===== src/rtl/proc_run_ctrl_if.sv =====
// Control/status bundle between a host and the processor run controller.
// The host drives run requests and halt indications; the controller drives core resets, enables and status.
interface proc_run_ctrl_if #(
   parameter int N_CORES = 1,
   parameter int CNT_W   = 32
);
   logic               start;
   logic               abort;
   logic               step_mode;
   logic               step;
   logic [CNT_W-1:0]   max_cycles;
   logic [N_CORES-1:0] core_halt;
   logic [N_CORES-1:0] core_reset;
   logic [N_CORES-1:0] core_en;
   logic               busy;
   logic               done;
   logic               timeout;
   logic [N_CORES-1:0] halted;
   logic [CNT_W-1:0]   cycle_count;

   modport master (
      output start, abort, step_mode, step, max_cycles, core_halt,
      input  core_reset, core_en, busy, done, timeout, halted, cycle_count
   );

   modport slave (
      input  start, abort, step_mode, step, max_cycles, core_halt,
      output core_reset, core_en, busy, done, timeout, halted, cycle_count
   );
endinterface


===== src/rtl/proc_run_ctrl.sv =====
// Run controller for MIPS cores: stretched reset, cycle budget, per-core halt tracking,
// single-step and abort. All outputs are registered.
module proc_run_ctrl #(
   parameter int N_CORES    = 1,
   parameter int RST_CYCLES = 2,
   parameter int CNT_W      = 32
) (
   input  logic            ref_clk,
   input  logic            reset,
   proc_run_ctrl_if.slave  bus
);

   localparam int HOLD_W = (RST_CYCLES > 1) ? $clog2(RST_CYCLES) : 1;
   localparam logic [HOLD_W-1:0] HOLD_LAST = HOLD_W'(RST_CYCLES - 1);

   typedef enum logic [1:0] {IDLE, RST_HOLD, RUN, DONE} state_t;

   state_t             state;
   logic [HOLD_W-1:0]  hold_cnt;
   logic               step_mode_q;
   logic [CNT_W-1:0]   max_q;
   logic [N_CORES-1:0] core_reset_q;
   logic [N_CORES-1:0] core_en_q;
   logic [N_CORES-1:0] halted_q;
   logic               busy_q;
   logic               done_q;
   logic               timeout_q;
   logic [CNT_W-1:0]   count_q;

   logic               any_en;
   logic               step_grant;
   logic               budget_hit;
   logic [N_CORES-1:0] halted_upd;
   logic [N_CORES-1:0] en_next;
   logic [CNT_W-1:0]   count_upd;

   // Bookkeeping for the cycle that is currently enabled; a step arriving while
   // a granted cycle is still in flight is dropped rather than queued.
   always_comb begin
      any_en     = |core_en_q;
      halted_upd = halted_q | (core_en_q & bus.core_halt);
      count_upd  = count_q;
      if (any_en && (count_q != '1)) begin
         count_upd = count_q + 1'b1;
      end
      budget_hit = any_en && (max_q != '0) && (count_upd == max_q);
      step_grant = bus.step && !any_en;
      en_next    = (!step_mode_q || step_grant) ? ~halted_upd : '0;
   end

   always_ff @(posedge ref_clk or negedge reset) begin
      if (!reset) begin
         state        <= IDLE;
         hold_cnt     <= '0;
         step_mode_q  <= 1'b0;
         max_q        <= '0;
         core_reset_q <= '1;
         core_en_q    <= '0;
         halted_q     <= '0;
         busy_q       <= 1'b0;
         done_q       <= 1'b0;
         timeout_q    <= 1'b0;
         count_q      <= '0;
      end else if (bus.abort) begin
         // cycle_count and halted stay visible until the next start
         state        <= IDLE;
         hold_cnt     <= '0;
         core_reset_q <= '1;
         core_en_q    <= '0;
         busy_q       <= 1'b0;
         done_q       <= 1'b0;
         timeout_q    <= 1'b0;
      end else begin
         case (state)
            IDLE, DONE: begin
               if (bus.start) begin
                  state        <= RST_HOLD;
                  hold_cnt     <= '0;
                  step_mode_q  <= bus.step_mode;
                  max_q        <= bus.max_cycles;
                  core_reset_q <= '1;
                  core_en_q    <= '0;
                  halted_q     <= '0;
                  busy_q       <= 1'b1;
                  done_q       <= 1'b0;
                  timeout_q    <= 1'b0;
                  count_q      <= '0;
               end
            end
            RST_HOLD: begin
               if (hold_cnt == HOLD_LAST) begin
                  state        <= RUN;
                  core_reset_q <= '0;
                  core_en_q    <= en_next;
               end else begin
                  hold_cnt <= hold_cnt + 1'b1;
               end
            end
            RUN: begin
               halted_q <= halted_upd;
               count_q  <= count_upd;
               // A halt that completes the set beats budget exhaustion on the same cycle
               if (&halted_upd) begin
                  state     <= DONE;
                  core_en_q <= '0;
                  busy_q    <= 1'b0;
                  done_q    <= 1'b1;
                  timeout_q <= 1'b0;
               end else if (budget_hit) begin
                  state     <= DONE;
                  core_en_q <= '0;
                  busy_q    <= 1'b0;
                  done_q    <= 1'b1;
                  timeout_q <= 1'b1;
               end else begin
                  core_en_q <= en_next;
               end
            end
            default: begin
               state <= IDLE;
            end
         endcase
      end
   end

   assign bus.core_reset  = core_reset_q;
   assign bus.core_en     = core_en_q;
   assign bus.busy        = busy_q;
   assign bus.done        = done_q;
   assign bus.timeout     = timeout_q;
   assign bus.halted      = halted_q;
   assign bus.cycle_count = count_q;

endmodule


===== src/flat_wrapper.sv =====
// flat-port wrapper written by rule: the top's interface ports become plain ports
module proc_run_ctrl_flat 
#(
   parameter int N_CORES    = 1,
   parameter int RST_CYCLES = 2,
   parameter int CNT_W      = 32
)
  (ref_clk, reset, bus_start, bus_abort, bus_step_mode, bus_step, bus_max_cycles, bus_core_halt, bus_core_reset, bus_core_en, bus_busy, bus_done, bus_timeout, bus_halted, bus_cycle_count);
  proc_run_ctrl_if #(.N_CORES(N_CORES), .CNT_W(CNT_W)) bus_i ();
  input  logic ref_clk;
  input  logic reset;
  input wire logic [$bits(bus_i.start)-1:0] bus_start;
  input wire logic [$bits(bus_i.abort)-1:0] bus_abort;
  input wire logic [$bits(bus_i.step_mode)-1:0] bus_step_mode;
  input wire logic [$bits(bus_i.step)-1:0] bus_step;
  input wire logic [$bits(bus_i.max_cycles)-1:0] bus_max_cycles;
  input wire logic [$bits(bus_i.core_halt)-1:0] bus_core_halt;
  output wire logic [$bits(bus_i.core_reset)-1:0] bus_core_reset;
  output wire logic [$bits(bus_i.core_en)-1:0] bus_core_en;
  output wire logic [$bits(bus_i.busy)-1:0] bus_busy;
  output wire logic [$bits(bus_i.done)-1:0] bus_done;
  output wire logic [$bits(bus_i.timeout)-1:0] bus_timeout;
  output wire logic [$bits(bus_i.halted)-1:0] bus_halted;
  output wire logic [$bits(bus_i.cycle_count)-1:0] bus_cycle_count;
  assign bus_i.start = bus_start;
  assign bus_i.abort = bus_abort;
  assign bus_i.step_mode = bus_step_mode;
  assign bus_i.step = bus_step;
  assign bus_i.max_cycles = bus_max_cycles;
  assign bus_i.core_halt = bus_core_halt;
  assign bus_core_reset = bus_i.core_reset;
  assign bus_core_en = bus_i.core_en;
  assign bus_busy = bus_i.busy;
  assign bus_done = bus_i.done;
  assign bus_timeout = bus_i.timeout;
  assign bus_halted = bus_i.halted;
  assign bus_cycle_count = bus_i.cycle_count;
  proc_run_ctrl #(.N_CORES(N_CORES), .RST_CYCLES(RST_CYCLES), .CNT_W(CNT_W)) u_core (.ref_clk(ref_clk), .reset(reset), .bus(bus_i));
endmodule

===== config.mk =====
export PLATFORM = ihp-sg13g2
export DESIGN_NAME = proc_run_ctrl_flat
export DESIGN_NICKNAME = d
export VERILOG_FILES = /design/src/rtl/proc_run_ctrl_if.sv /design/src/rtl/proc_run_ctrl.sv /design/src/flat_wrapper.sv
export SDC_FILE = /design/constraint.sdc
export NUM_CORES = 1
export LEC_CHECK = 0
export BUFFER_PORTS_ARGS = -buffer_cell sg13g2_buf_2
export CELL_PAD_IN_SITES_DETAIL_PLACEMENT = 0
export CELL_PAD_IN_SITES_GLOBAL_PLACEMENT = 1
export CORE_ASPECT_RATIO = 1.25
export CORE_UTILIZATION = 40
export CTS_CLUSTER_SIZE = 8
export DETAILED_ROUTE_END_ITERATION = 7
export HOLD_SLACK_MARGIN = 0.06
export PLACE_DENSITY_LB_ADDON = 0.1
export SLEW_MARGIN = 20
export SYNTH_ARGS = -nofsm -noshare
export SYNTH_HDL_FRONTEND = slang
export SYNTH_SLANG_ARGS = --single-unit

===== constraint.sdc =====
create_clock -name ref_clk -period 2.1 [get_ports ref_clk]
set_clock_uncertainty 0.15 [all_clocks]
set_input_delay 0.21 -clock ref_clk [delete_from_list [all_inputs] [get_ports ref_clk]]
set_output_delay 0.21 -clock ref_clk [all_outputs]
set_load 0.02 [all_outputs]

# After elaboration in Yosys (flattened, before gate mapping)
# Index checks and enable logic that the tools add are counted.
# totals
wordCells,81
output_inout_bits,38
reg_bits,74
input_bits,39
# op_classes
reduce_logical,20
n_addsub,2
n_eq_ne,9
mux,35
bitwise,4
# ops
operator,n
$mux 32,2
$pmux 32 s2,1
$add 32x1->32 const B,1
$eq 32x32->1,1
$ne 32x32->1 const B,1
$reduce_bool 32->1,1
$mux 1,19
$reduce_and 3->1,5
$pmux 1 s2,6
$mux 2,5
$pmux 2 s3,1
$reduce_bool 3->1,2
$eq 2x2->1 const B,2
$logic_and 1x1->1,4
$ne 4x2->1 const B,1
$reduce_and 2->1,2
$ne 3x2->1 const B,1
$ne 3x3->1 const B,1
$pmux 1 s3,1
$eq 2x1->1 const B,1
$logic_not 1->1,2
$logic_not 2->1,1
$ne 2x2->1 const B,1
$not 1->1,2
6 further kinds,6

# Logic depth before layout (Yosys ltp)
# Gate-level depths: netlist (run 1).
# logic_depth
depth_word,9
ltp_mapped,13
ltp_nobuf,9

# Worst setup path before layout (run 1)
# No wires, ideal clock.
# synth_path
path_type,register -> register
start,"register u_core.count_q[24], in the netlist u_core.bus.cycle_count[24]"
end,"register u_core.done_q, in the netlist u_core.bus.done"
period_less_slack_ns,2.409
arrival_ns,2.116
slack_ns,-0.309
n_path_buf,3
required_time_ns,1.807
stages_incl_launch_ff,13
setup_ns,0.143
cell_sequence,dfrbpq_1 > buf_2 > and3_1 > buf_1 > nand3_1 > buf_1 > nor4_1 > mux2_1 > nor4_2 > nand4_1 > nor4_2 > nand4_1 > a221oi_1
# synth_between
elab_chain_len,7
# synth_lines
element,line_no,text
"start, declared",proc_run_ctrl.sv:28,logic [CNT_W-1:0] count_q;
"start signal, assigned",proc_run_ctrl.sv:101,count_q <= count_upd;
"parallel branches: the longest is 2 deep, another holds $add 32x1->32",n/a,
$mux 32 (*),proc_run_ctrl.sv:43,if (any_en && (count_q != '1)) begin
$eq 32x32->1 (*),proc_run_ctrl.sv:46,budget_hit = any_en && (max_q != '0) && (count_upd == max_q);
$logic_and 1x1->1 (*),proc_run_ctrl.sv:46,
$ne 4x2->1 (no line) (*),n/a,
$reduce_and 3->1 (no line) (*),n/a,
"end signal, assigned",proc_run_ctrl.sv:61,done_q <= 1'b0;
"end signal, assigned",proc_run_ctrl.sv:71,done_q <= 1'b0;
"end signal, assigned",proc_run_ctrl.sv:85,done_q <= 1'b0;
"end, declared",proc_run_ctrl.sv:26,logic done_q;
# Every way passes the cells marked *.
# A chain may end at the register's enable or synchronous reset.

# Worst setup path in the final report (run 1)
# layout_path
start,"register u_core.count_q[14], in the netlist u_core.bus.cycle_count[14]"
end,"register u_core.done_q, in the netlist u_core.bus.done"
# The elaborated chain is that of the path after synthesis.

==> results.sh, run 1 <==
export IMPL_status="finished, violations left"
export IMPL_violations="max-fanout violations, negative setup slack"
export IMPL_htree_levels=4
export IMPL_slew_viol_final=0
export IMPL_wire_per_inst_um=29.0
export IMPL_core_area_um2=22400
export IMPL_required_ns=2.10
export IMPL_viasPerCell=6.20
export IMPL_drive_above_1_share_pct=17.0
export IMPL_worstPathArrival_ns=2.21
export IMPL_layout_nets=887
export IMPL_grt_max_degree=17
export IMPL_antenna_cells=0
export IMPL_grt_usage_pct=9.86
export IMPL_ys_warn_count=1
export IMPL_fin_crit_sh_pct=105
export IMPL_dp_slack_ns=-0.235
export IMPL_drc=0
export IMPL_power_leakage_nw=721
export IMPL_synth_most_common_cell="dfrbpq_1"
export IMPL_synth_area_leaders="dfrbpq_1 39%, o21ai_1 6.9%, mux2_1 5.9%, a21oi_1 4.4%, nor2_1 4.4%"
export IMPL_clkSinkCount=74
export IMPL_port_buffers=76
export IMPL_synthFlopType="dfrbpq_1"
export IMPL_cp_start_kind="flip-flop"
export IMPL_wl_metal3_um=10500
export IMPL_slew_headroom_pct=84.6
export IMPL_routed_via_count=5334
export IMPL_synth_seq_cells=74
export IMPL_max_freq_mhz=452
export IMPL_finalWirelength_um=25000
export IMPL_wl_metal4_um=1010
export IMPL_ant_nets=0
export IMPL_worst_pin_slew_ns=0.386
export IMPL_drtIter0Drc=324
export IMPL_ys_seq_area_share_pct=39.5
export IMPL_synth_top_area_share_pct=39.5
export IMPL_worstSkewPairLatency_ns=0.30
export IMPL_grt_pass1_wl_um=38300
export IMPL_hp_class="flip-flop to flip-flop"
export IMPL_layout_setup_ws_ns=-0.111
export IMPL_hold_violations=0
export IMPL_grt_pass1_vias=5431
export IMPL_first_pass_iters=4
export IMPL_yosysTopAreaCell="dfrbpq_1"
export IMPL_synth_nets=653
export IMPL_die_area_um2=34900
export IMPL_fin_area_um2=11900
export IMPL_finalNonFillerCells=861
export IMPL_wl_metal2_um=13400
export IMPL_synth_commonest_cells="74 x dfrbpq_1, 70 x o21ai_1, 56 x nor2_1, 48 x nand2_1, 45 x a21oi_1"
export IMPL_die_w_um=171
export IMPL_place_area_um2=10300
export IMPL_io_pins=77
export IMPL_rsz0062_at_grt="yes"
export IMPL_finalWeightedCongestion=0.531
export IMPL_tapcell_inserted=0
export IMPL_whs_ns=0.162
export IMPL_die_h_um=204
export IMPL_path_clk_slew_ns=0.03
export IMPL_finalSetupViolCount=5
export IMPL_path_class="flip-flop to flip-flop"
export IMPL_ys_types=35
export IMPL_dp_cells=777
export IMPL_syn2layout_area_growth_pct=30.1
export IMPL_cts_root_buf="buf_8"
export IMPL_critPathMaxFanout=5
export IMPL_start_util_pct=40.9
export IMPL_cts_tree="built"
export IMPL_placementRows=44
export IMPL_syn_cell_area_um2=9190
export IMPL_grt_overflow=0
export IMPL_netlist_instances=614
export IMPL_cts_buffer_depth=2
export IMPL_endpoint_kind="flip-flop"
export IMPL_peakVddDrop_mv=14.3
export IMPL_finalCriticalPeriod_ns=2.21
export IMPL_antenna_found_initial=0
export IMPL_avgSynthCellArea_um2=15.0
export IMPL_numCtsBuffers=17
export IMPL_hpwl_um=19700
export IMPL_drv_cap=0
export IMPL_drv_fanout=1
export IMPL_cellPowerDensity_nw_per_um2=395
## path summary, 6_finish.rpt
kind,endpoint,slack [ns],cells after the start,startpoint
min in group asynchronous,u_core.max_q[17],0.38,2,reset
max,u_core.bus.done,-0.11,12,u_core.bus.cycle_count[14]
min reg2reg,u_core.bus.halted,0.16,2,u_core.bus.halted
min,u_core.bus.halted,0.16,2,u_core.bus.halted
max reg2reg,u_core.bus.done,-0.11,12,u_core.bus.cycle_count[14]
max in group asynchronous,u_core.bus.cycle_count[29],0.87,4,reset
## what timing repair did
item                                    in CTS  in global routing
hold buffers                                37                  0
cloned                                       0                  0
setup buffers                                6                  9
endpoints found under the setup margin       5                  5
gates resized for setup                      5                 12
hold endpoints to repair                    44                  0
pin swaps                                   11                  5
## critical path, cell delays in order (launching register included)
cell and delay (ns):
dfrbpq_2 0.18, and4_2 0.21, buf_1 0.09, and4_2 0.20, buf_1 0.11, nand3_1 0.13, nand3_1 0.07, and4_1 0.16
nand4_1 0.16, nor4_2 0.19, nand4_1 0.16, buf_4 0.13, a221oi_1 0.13
## metrics by stage
stage          power (mW)  util, %  TNS (ns)
2_1_floorplan        2.72        -   -0.0932
3_3_place_gp         2.96     46.0    -0.754
3_5_place_dp         2.97     46.0    -0.909
4_1_cts              4.74     52.8    -0.356
5_1_grt              4.91     53.3     -1.12
6_report             4.72     53.3    -0.356
## placed cells by master, fill, tap and decap left out, types with 6 or more instances in the layout
master / synthesis / routed
dlygate4sd3_1: 0 / 37
mux2_1: 30 / 30
buf_1: 27 / 146
a21oi_1: 45 / 44
and3_1: 9 / 9
nor3_1: 12 / 11
nand4_1: 28 / 28
nand3_1: 32 / 32
or2_1: 7 / 7
xnor2_1: 17 / 17
a21o_1: 11 / 11
nor4_1: 18 / 15
nor4_2: 3 / 6
nand2b_1: 8 / 8
a221oi_1: 6 / 6
and4_1: 12 / 7
o21ai_1: 70 / 70
nand2_1: 48 / 47
buf_16: 1 / 16
dfrbpq_2: 0 / 11
inv_1: 27 / 33
dfrbpq_1: 74 / 63
and2_1: 10 / 10
nor2_1: 56 / 55
xor2_1: 17 / 17
buf_2: 12 / 95
## power by group
| part | switching (mW) | internal, mW |
|---|---|---|
| clock | 0.517 | 1.20 |
| sequential | 0.161 | 2.16 |
| combinational | 0.352 | 0.335 |
| total | 1.03 | 3.69 |
## sequential cells by signal, indices dropped and copies added, names as in the netlist
name                    count
u_core.bus.cycle_count     32
u_core.max_q               32
u_core.state                2
u_core.bus.busy             1
u_core.bus.core_en          1
u_core.bus.core_reset       1
u_core.bus.done             1
u_core.bus.halted           1
u_core.bus.timeout          1
u_core.hold_cnt             1
u_core.step_mode_q          1
## layout make-up
type | instances | area (um^2)
Inverter | 27 | 147
Multi-Input combinational cell | 457 | 4820
Fill cell | 1321 | 10500
Clock buffer | 26 | 815
Timing Repair Buffer | 271 | 2490
Sequential cell | 74 | 3650
Clock inverter | 6 | 32.7
## layer usage
metal	global-route usage [%]	part of all wire [%]	vias to the layer above
Metal1	-	-	2711
Metal2	25.0	54	2451
Metal3	15.0	42	168
Metal4	0.435	4.1	4
Metal5	0	0.0080	-
## logic make-up (layout without fill, tap and decap cells)
kind of cell	after synthesis	in the layout	share of synthesized area (%)
AND/OR/NAND/NOR	254	254	25.8
buffers and inverters	83	330	8.73
XOR/XNOR	34	34	5.37
AO/OA/AOI/OAI	139	139	14.7
flip-flops	74	74	39.5
multiplexers	30	30	5.93
No activity file was read; power rests on OpenSTA's default activity.
==> run 2: changes to the inputs <==
CORE_UTILIZATION = 33   (was 40)
clock period = 2.9 ns   (was 2.1 ns; I/O delays follow)
==> results.sh, run 2 (synthesized netlist as in run 1, its figures left out) <==
export IMPL_status="finished, violations left"
export IMPL_violations="max-fanout violations"
export IMPL_cts_root_buf="buf_8"
export IMPL_final_common_cell="buf_2"
export IMPL_grt_overflow=0
export IMPL_grt_max_degree=17
export IMPL_numCtsBuffers=17
export IMPL_cts_buffer_depth=2
export IMPL_io_pins=77
export IMPL_hp_class="input pin to async pin"
export IMPL_wire_per_inst_um=32.8
export IMPL_critPathMaxFanout=7
export IMPL_power_leakage_nw=1050
export IMPL_hold_violations=0
export IMPL_fin_crit_sh_pct=88.8
export IMPL_p_sw_uw=734
export IMPL_finalSetupViolCount=0
export IMPL_required_ns=2.94
export IMPL_switching_share_pct=21.9
export IMPL_grt_pass1_vias=5111
export IMPL_grt_pass1_wl_um=36900
export IMPL_viasPerCell=6.68
export IMPL_place_area_um2=9650
export IMPL_die_h_um=222
export IMPL_core_area_um2=27000
export IMPL_finalWeightedCongestion=0.503
export IMPL_fillers=1749
export IMPL_path_class="flip-flop to flip-flop"
export IMPL_layout_nets=787
export IMPL_ant_nets=0
export IMPL_drv_cap=0
export IMPL_syn2layout_area_growth_pct=20.0
export IMPL_clkPwrFrac_pct=35.5
export IMPL_grt_usage_pct=8.26
export IMPL_p_int_mw=2.63
export IMPL_peakVddDrop_mv=3.75
export IMPL_clkSinkCount=74
export IMPL_hpwl_um=19800
export IMPL_worst_pin_slew_ns=0.479
export IMPL_placementRows=48
export IMPL_tapcell_inserted=0
export IMPL_fin_setup_tns_ns=0
export IMPL_seq_area_um2=3630
export IMPL_port_buffers=76
export IMPL_drtIter0Drc=327
export IMPL_fin_area_um2=11000
export IMPL_cellPowerDensity_nw_per_um2=305
export IMPL_die_area_um2=40800
export IMPL_finalCriticalPeriod_ns=2.57
export IMPL_path_clk_slew_ns=0.03
export IMPL_endpoint_kind="flip-flop"
export IMPL_antenna_found_initial=0
export IMPL_htree_levels=4
export IMPL_drive_above_1_share_pct=14.0
export IMPL_routed_via_count=5023
export IMPL_finalWirelength_um=24700
export IMPL_antenna_cells=0
export IMPL_start_util_pct=34.0
export IMPL_drc=0
export IMPL_cp_start_kind="flip-flop"
export IMPL_die_w_um=184
export IMPL_layout_common_cells="77 x buf_2, 74 x dfrbpq_1, 70 x o21ai_1"
export IMPL_first_pass_iters=4
export IMPL_slew_headroom_pct=80.9
export IMPL_slew_viol_final=0
export IMPL_worstPathArrival_ns=2.61
export IMPL_share_seq_of_total_power_pct=50.1
export IMPL_multi_input_area_um2=4770
export IMPL_drv_fanout=1
export IMPL_worstSkewPairLatency_ns=0.30
export IMPL_power_frac_comb_pct=14.5
export IMPL_rsz0062_at_grt="no"
export IMPL_max_freq_mhz=388
export IMPL_cts_tree="built"
## run 2: through the flow
step | hold WS [ns] | power [mW] | setup slack (ns) | instances | utilization, %
final | 0.100 | 3.36 | 0.326 | 752 | 40.8
after detailed placement | 0.148 | 2.16 | 0.181 | 693 | 35.7
after floorplan | 0.135 | 1.96 | 0.491 | 614 | -
after global routing | 0.0798 | 3.50 | 0.169 | 752 | 40.8
after global placement | 0.151 | 2.16 | 0.251 | 693 | 35.7
after CTS | 0.0856 | 3.40 | 0.197 | 750 | 40.7
## run 2: power groups by stage
stage,Combinational [mW],Clock [mW],Sequential [mW]
6_report,0.486,1.19,1.68
5_1_grt,0.536,1.26,1.70
4_1_cts,0.488,1.22,1.69
3_5_place_dp,0.458,0,1.70
3_3_place_gp,0.455,0,1.70
2_1_floorplan,0.320,0,1.64
## run 2: worst paths after layout
check | startpoint | cells after the start | endpoint | slack [ns]
worst min-delay path | reset | 1 | u_core.bus.cycle_count[17] | 0.1
max in group asynchronous | reset | 3 | u_core.bus.cycle_count[6] | 1.91
min in group ref_clk | bus_start | 4 | u_core.state[1] | 0.12
worst max register to register | u_core.bus.cycle_count[14] | 12 | u_core.bus.core_en | 0.33
worst min register to register | u_core.bus.halted | 2 | u_core.bus.halted | 0.16
worst max-delay path | u_core.bus.cycle_count[14] | 12 | u_core.bus.core_en | 0.33
## run 2: metal layers
layer	wire length [um]	share of wire, %	GRT usage, %	vias up
Metal5	0	0	0	-
Metal4	916	3.7	0.176	0
Metal3	10900	44	12.9	141
Metal2	12900	52	20.8	2384
Metal1	-	-	-	2498
## run 2: layout make-up
class	count	share of cell area [%]
multi-input combinational	457	43.3
sequential	74	32.9
clock buffer	17	6.80
timing repair buffer	171	15.4
clock inverter	6	0.296
inverter	27	1.33
## run 2: timing repair
action / CTS / global route
gates resized for setup: 0 / 1
endpoints found under the setup margin: 0 / 1
setup buffers: 0 / 2
endpoints found under the hold margin: 36 / 0
hold buffers: 34 / 0
## run 2: worst max-delay path: stages, from the launching register on
cell and delay, ns:
dfrbpq_1 0.26, and4_1 0.26, buf_1 0.14, nand4_1 0.28
nor4_2 0.30, a21oi_2 0.11, a221oi_1 0.20, nand4_1 0.17
nor4_2 0.19, nand4_1 0.12, buf_4 0.12, buf_1 0.07
a21o_1 0.10
==> run 3: changes to the inputs <==
SETUP_SLACK_MARGIN = 0.4   (was unset)
==> results.sh, run 3 (synthesized netlist as in run 1, its figures left out) <==
export IMPL_status="finished, violations left"
export IMPL_violations="max-fanout violations"
export IMPL_io_pins=77
export IMPL_core_area_um2=27000
export IMPL_cts_tree="built"
export IMPL_htree_levels=4
export IMPL_finalWirelength_um=25100
export IMPL_grt_usage_pct=8.28
export IMPL_critPathMaxFanout=7
export IMPL_routed_via_count=5120
export IMPL_r2r_slack_ns=0.54
export IMPL_wl_metal3_um=11000
export IMPL_power_frac_comb_pct=14.5
export IMPL_layout_nets=826
export IMPL_p_sw_uw=736
export IMPL_peakVddDrop_mv=4.47
export IMPL_place_area_um2=9650
export IMPL_fin_crit_sh_pct=81.5
export IMPL_cts_root_buf="buf_8"
export IMPL_share_seq_of_total_power_pct=50.1
export IMPL_drive_above_1_share_pct=16.4
export IMPL_top_layer_used="Metal4"
export IMPL_die_h_um=222
export IMPL_placementRows=48
export IMPL_rsz0062_at_grt="no"
export IMPL_switching_share_pct=21.9
export IMPL_port_buffers=76
export IMPL_worst_pin_slew_ns=0.452
export IMPL_drc=0
export IMPL_fin_setup_tns_ns=0
export IMPL_cp_start_kind="flip-flop"
export IMPL_path_class="flip-flop to flip-flop"
export IMPL_die_w_um=184
export IMPL_path_clk_slew_ns=0.03
export IMPL_grt_overflow=0
export IMPL_max_freq_mhz=423
export IMPL_viasPerCell=6.47
export IMPL_drtIter0Drc=358
export IMPL_drv_cap=0
export IMPL_tapcell_inserted=0
export IMPL_first_pass_iters=4
export IMPL_clkSinkCount=74
export IMPL_final_common_cell="buf_1"
export IMPL_finalSetupViolCount=0
export IMPL_worstSkewPairLatency_ns=0.30
export IMPL_hpwl_um=19800
export IMPL_grt_max_degree=17
export IMPL_wl_metal4_um=918
export IMPL_endpoint_kind="flip-flop"
export IMPL_fin_area_um2=11400
export IMPL_slew_headroom_pct=82.0
export IMPL_cts_buffer_depth=2
export IMPL_worstPathArrival_ns=2.37
export IMPL_wire_per_inst_um=31.8
export IMPL_finalWeightedCongestion=0.503
export IMPL_numCtsBuffers=17
export IMPL_cellPowerDensity_nw_per_um2=296
export IMPL_hp_class="input pin to async pin"
export IMPL_die_area_um2=40800
export IMPL_grt_pass1_vias=5125
export IMPL_hold_violations=0
export IMPL_p_int_mw=2.63
export IMPL_drv_fanout=1
export IMPL_slew_viol_final=0
export IMPL_layout_common_cells="92 x buf_1, 83 x buf_2, 70 x o21ai_1"
export IMPL_clkPwrFrac_pct=35.4
export IMPL_required_ns=2.91
export IMPL_finalCriticalPeriod_ns=2.36
export IMPL_syn2layout_area_growth_pct=23.7
export IMPL_wl_metal2_um=13300
export IMPL_antenna_found_initial=0
export IMPL_power_leakage_nw=1030
export IMPL_start_util_pct=34.0
export IMPL_fillers=1743
export IMPL_ant_nets=0
export IMPL_antenna_cells=0
export IMPL_grt_pass1_wl_um=37000
run 3: final cells by class:
| type | count | area [um^2] | area share, % |
|---|---|---|---|
| clock buffer | 17 | 749 | 6.59 |
| sequential | 74 | 3640 | 32.1 |
| clock inverter | 6 | 32.7 | 0.287 |
| timing repair buffer | 210 | 1990 | 17.5 |
| inverter | 27 | 147 | 1.29 |
| multi-input combinational | 457 | 4800 | 42.3 |
run 3: path summary, 6_finish.rpt:
check,from,end,cells past startpoint
setup / recovery,u_core.bus.cycle_count[28],u_core.bus.done,10
max in group asynchronous,reset,u_core.bus.cycle_count[6],3
min in group ref_clk,bus_start,u_core.state[1],4
setup reg to reg,u_core.bus.cycle_count[28],u_core.bus.done,10
hold / removal,reset,u_core.max_q[16],1
hold reg to reg,u_core.bus.halted,u_core.bus.halted,2
run 3: repair_timing:
action / in CTS / in global routing
endpoints found under the setup margin: 5 / 5
hold buffers: 34 / 0
resized for setup: 1 / 23
gates cloned: 0 / 0
setup buffers: 4 / 37
endpoints found under the hold margin: 36 / 0
pin swaps: 4 / 23
run 3: through the flow:
stage | instances | hold WS [ns] | setup WS, ns | total power [mW] | utilization (%)
after detailed placement | 693 | 0.148 | 0.181 | 2.16 | 35.7
after CTS | 754 | 0.0856 | 0.403 | 3.40 | 40.9
after floorplan | 614 | 0.135 | 0.491 | 1.96 | -
after global placement | 693 | 0.151 | 0.251 | 2.16 | 35.7
after global routing | 791 | 0.0798 | 0.383 | 3.50 | 42.1
final | 791 | 0.0984 | 0.536 | 3.37 | 42.1
run 3: power groups by stage:
stage | Clock, mW | Sequential [mW] | Combinational, mW
after floorplan | 0 | 1.64 | 0.320
after global placement | 0 | 1.70 | 0.455
after detailed placement | 0 | 1.70 | 0.458
after CTS | 1.22 | 1.69 | 0.488
after global routing | 1.26 | 1.70 | 0.537
final | 1.19 | 1.69 | 0.489
run 3: layer usage:
layer,track usage (%),vias to the layer above
Metal1,-,2574
Metal2,20.9,2400
Metal3,12.9,146
Metal4,0.176,0
Metal5,0,-
run 3: critical path, cell delays in order, from the launching register on:
cell and delay [ns]:
dfrbpq_1 0.26, nand3_1 0.23, nor3_2 0.31, nand4_1 0.20, and2_1 0.14, o21ai_1 0.18
nand4_1 0.18, nor4_2 0.16, nand4_1 0.16, buf_4 0.12, a221oi_1 0.13
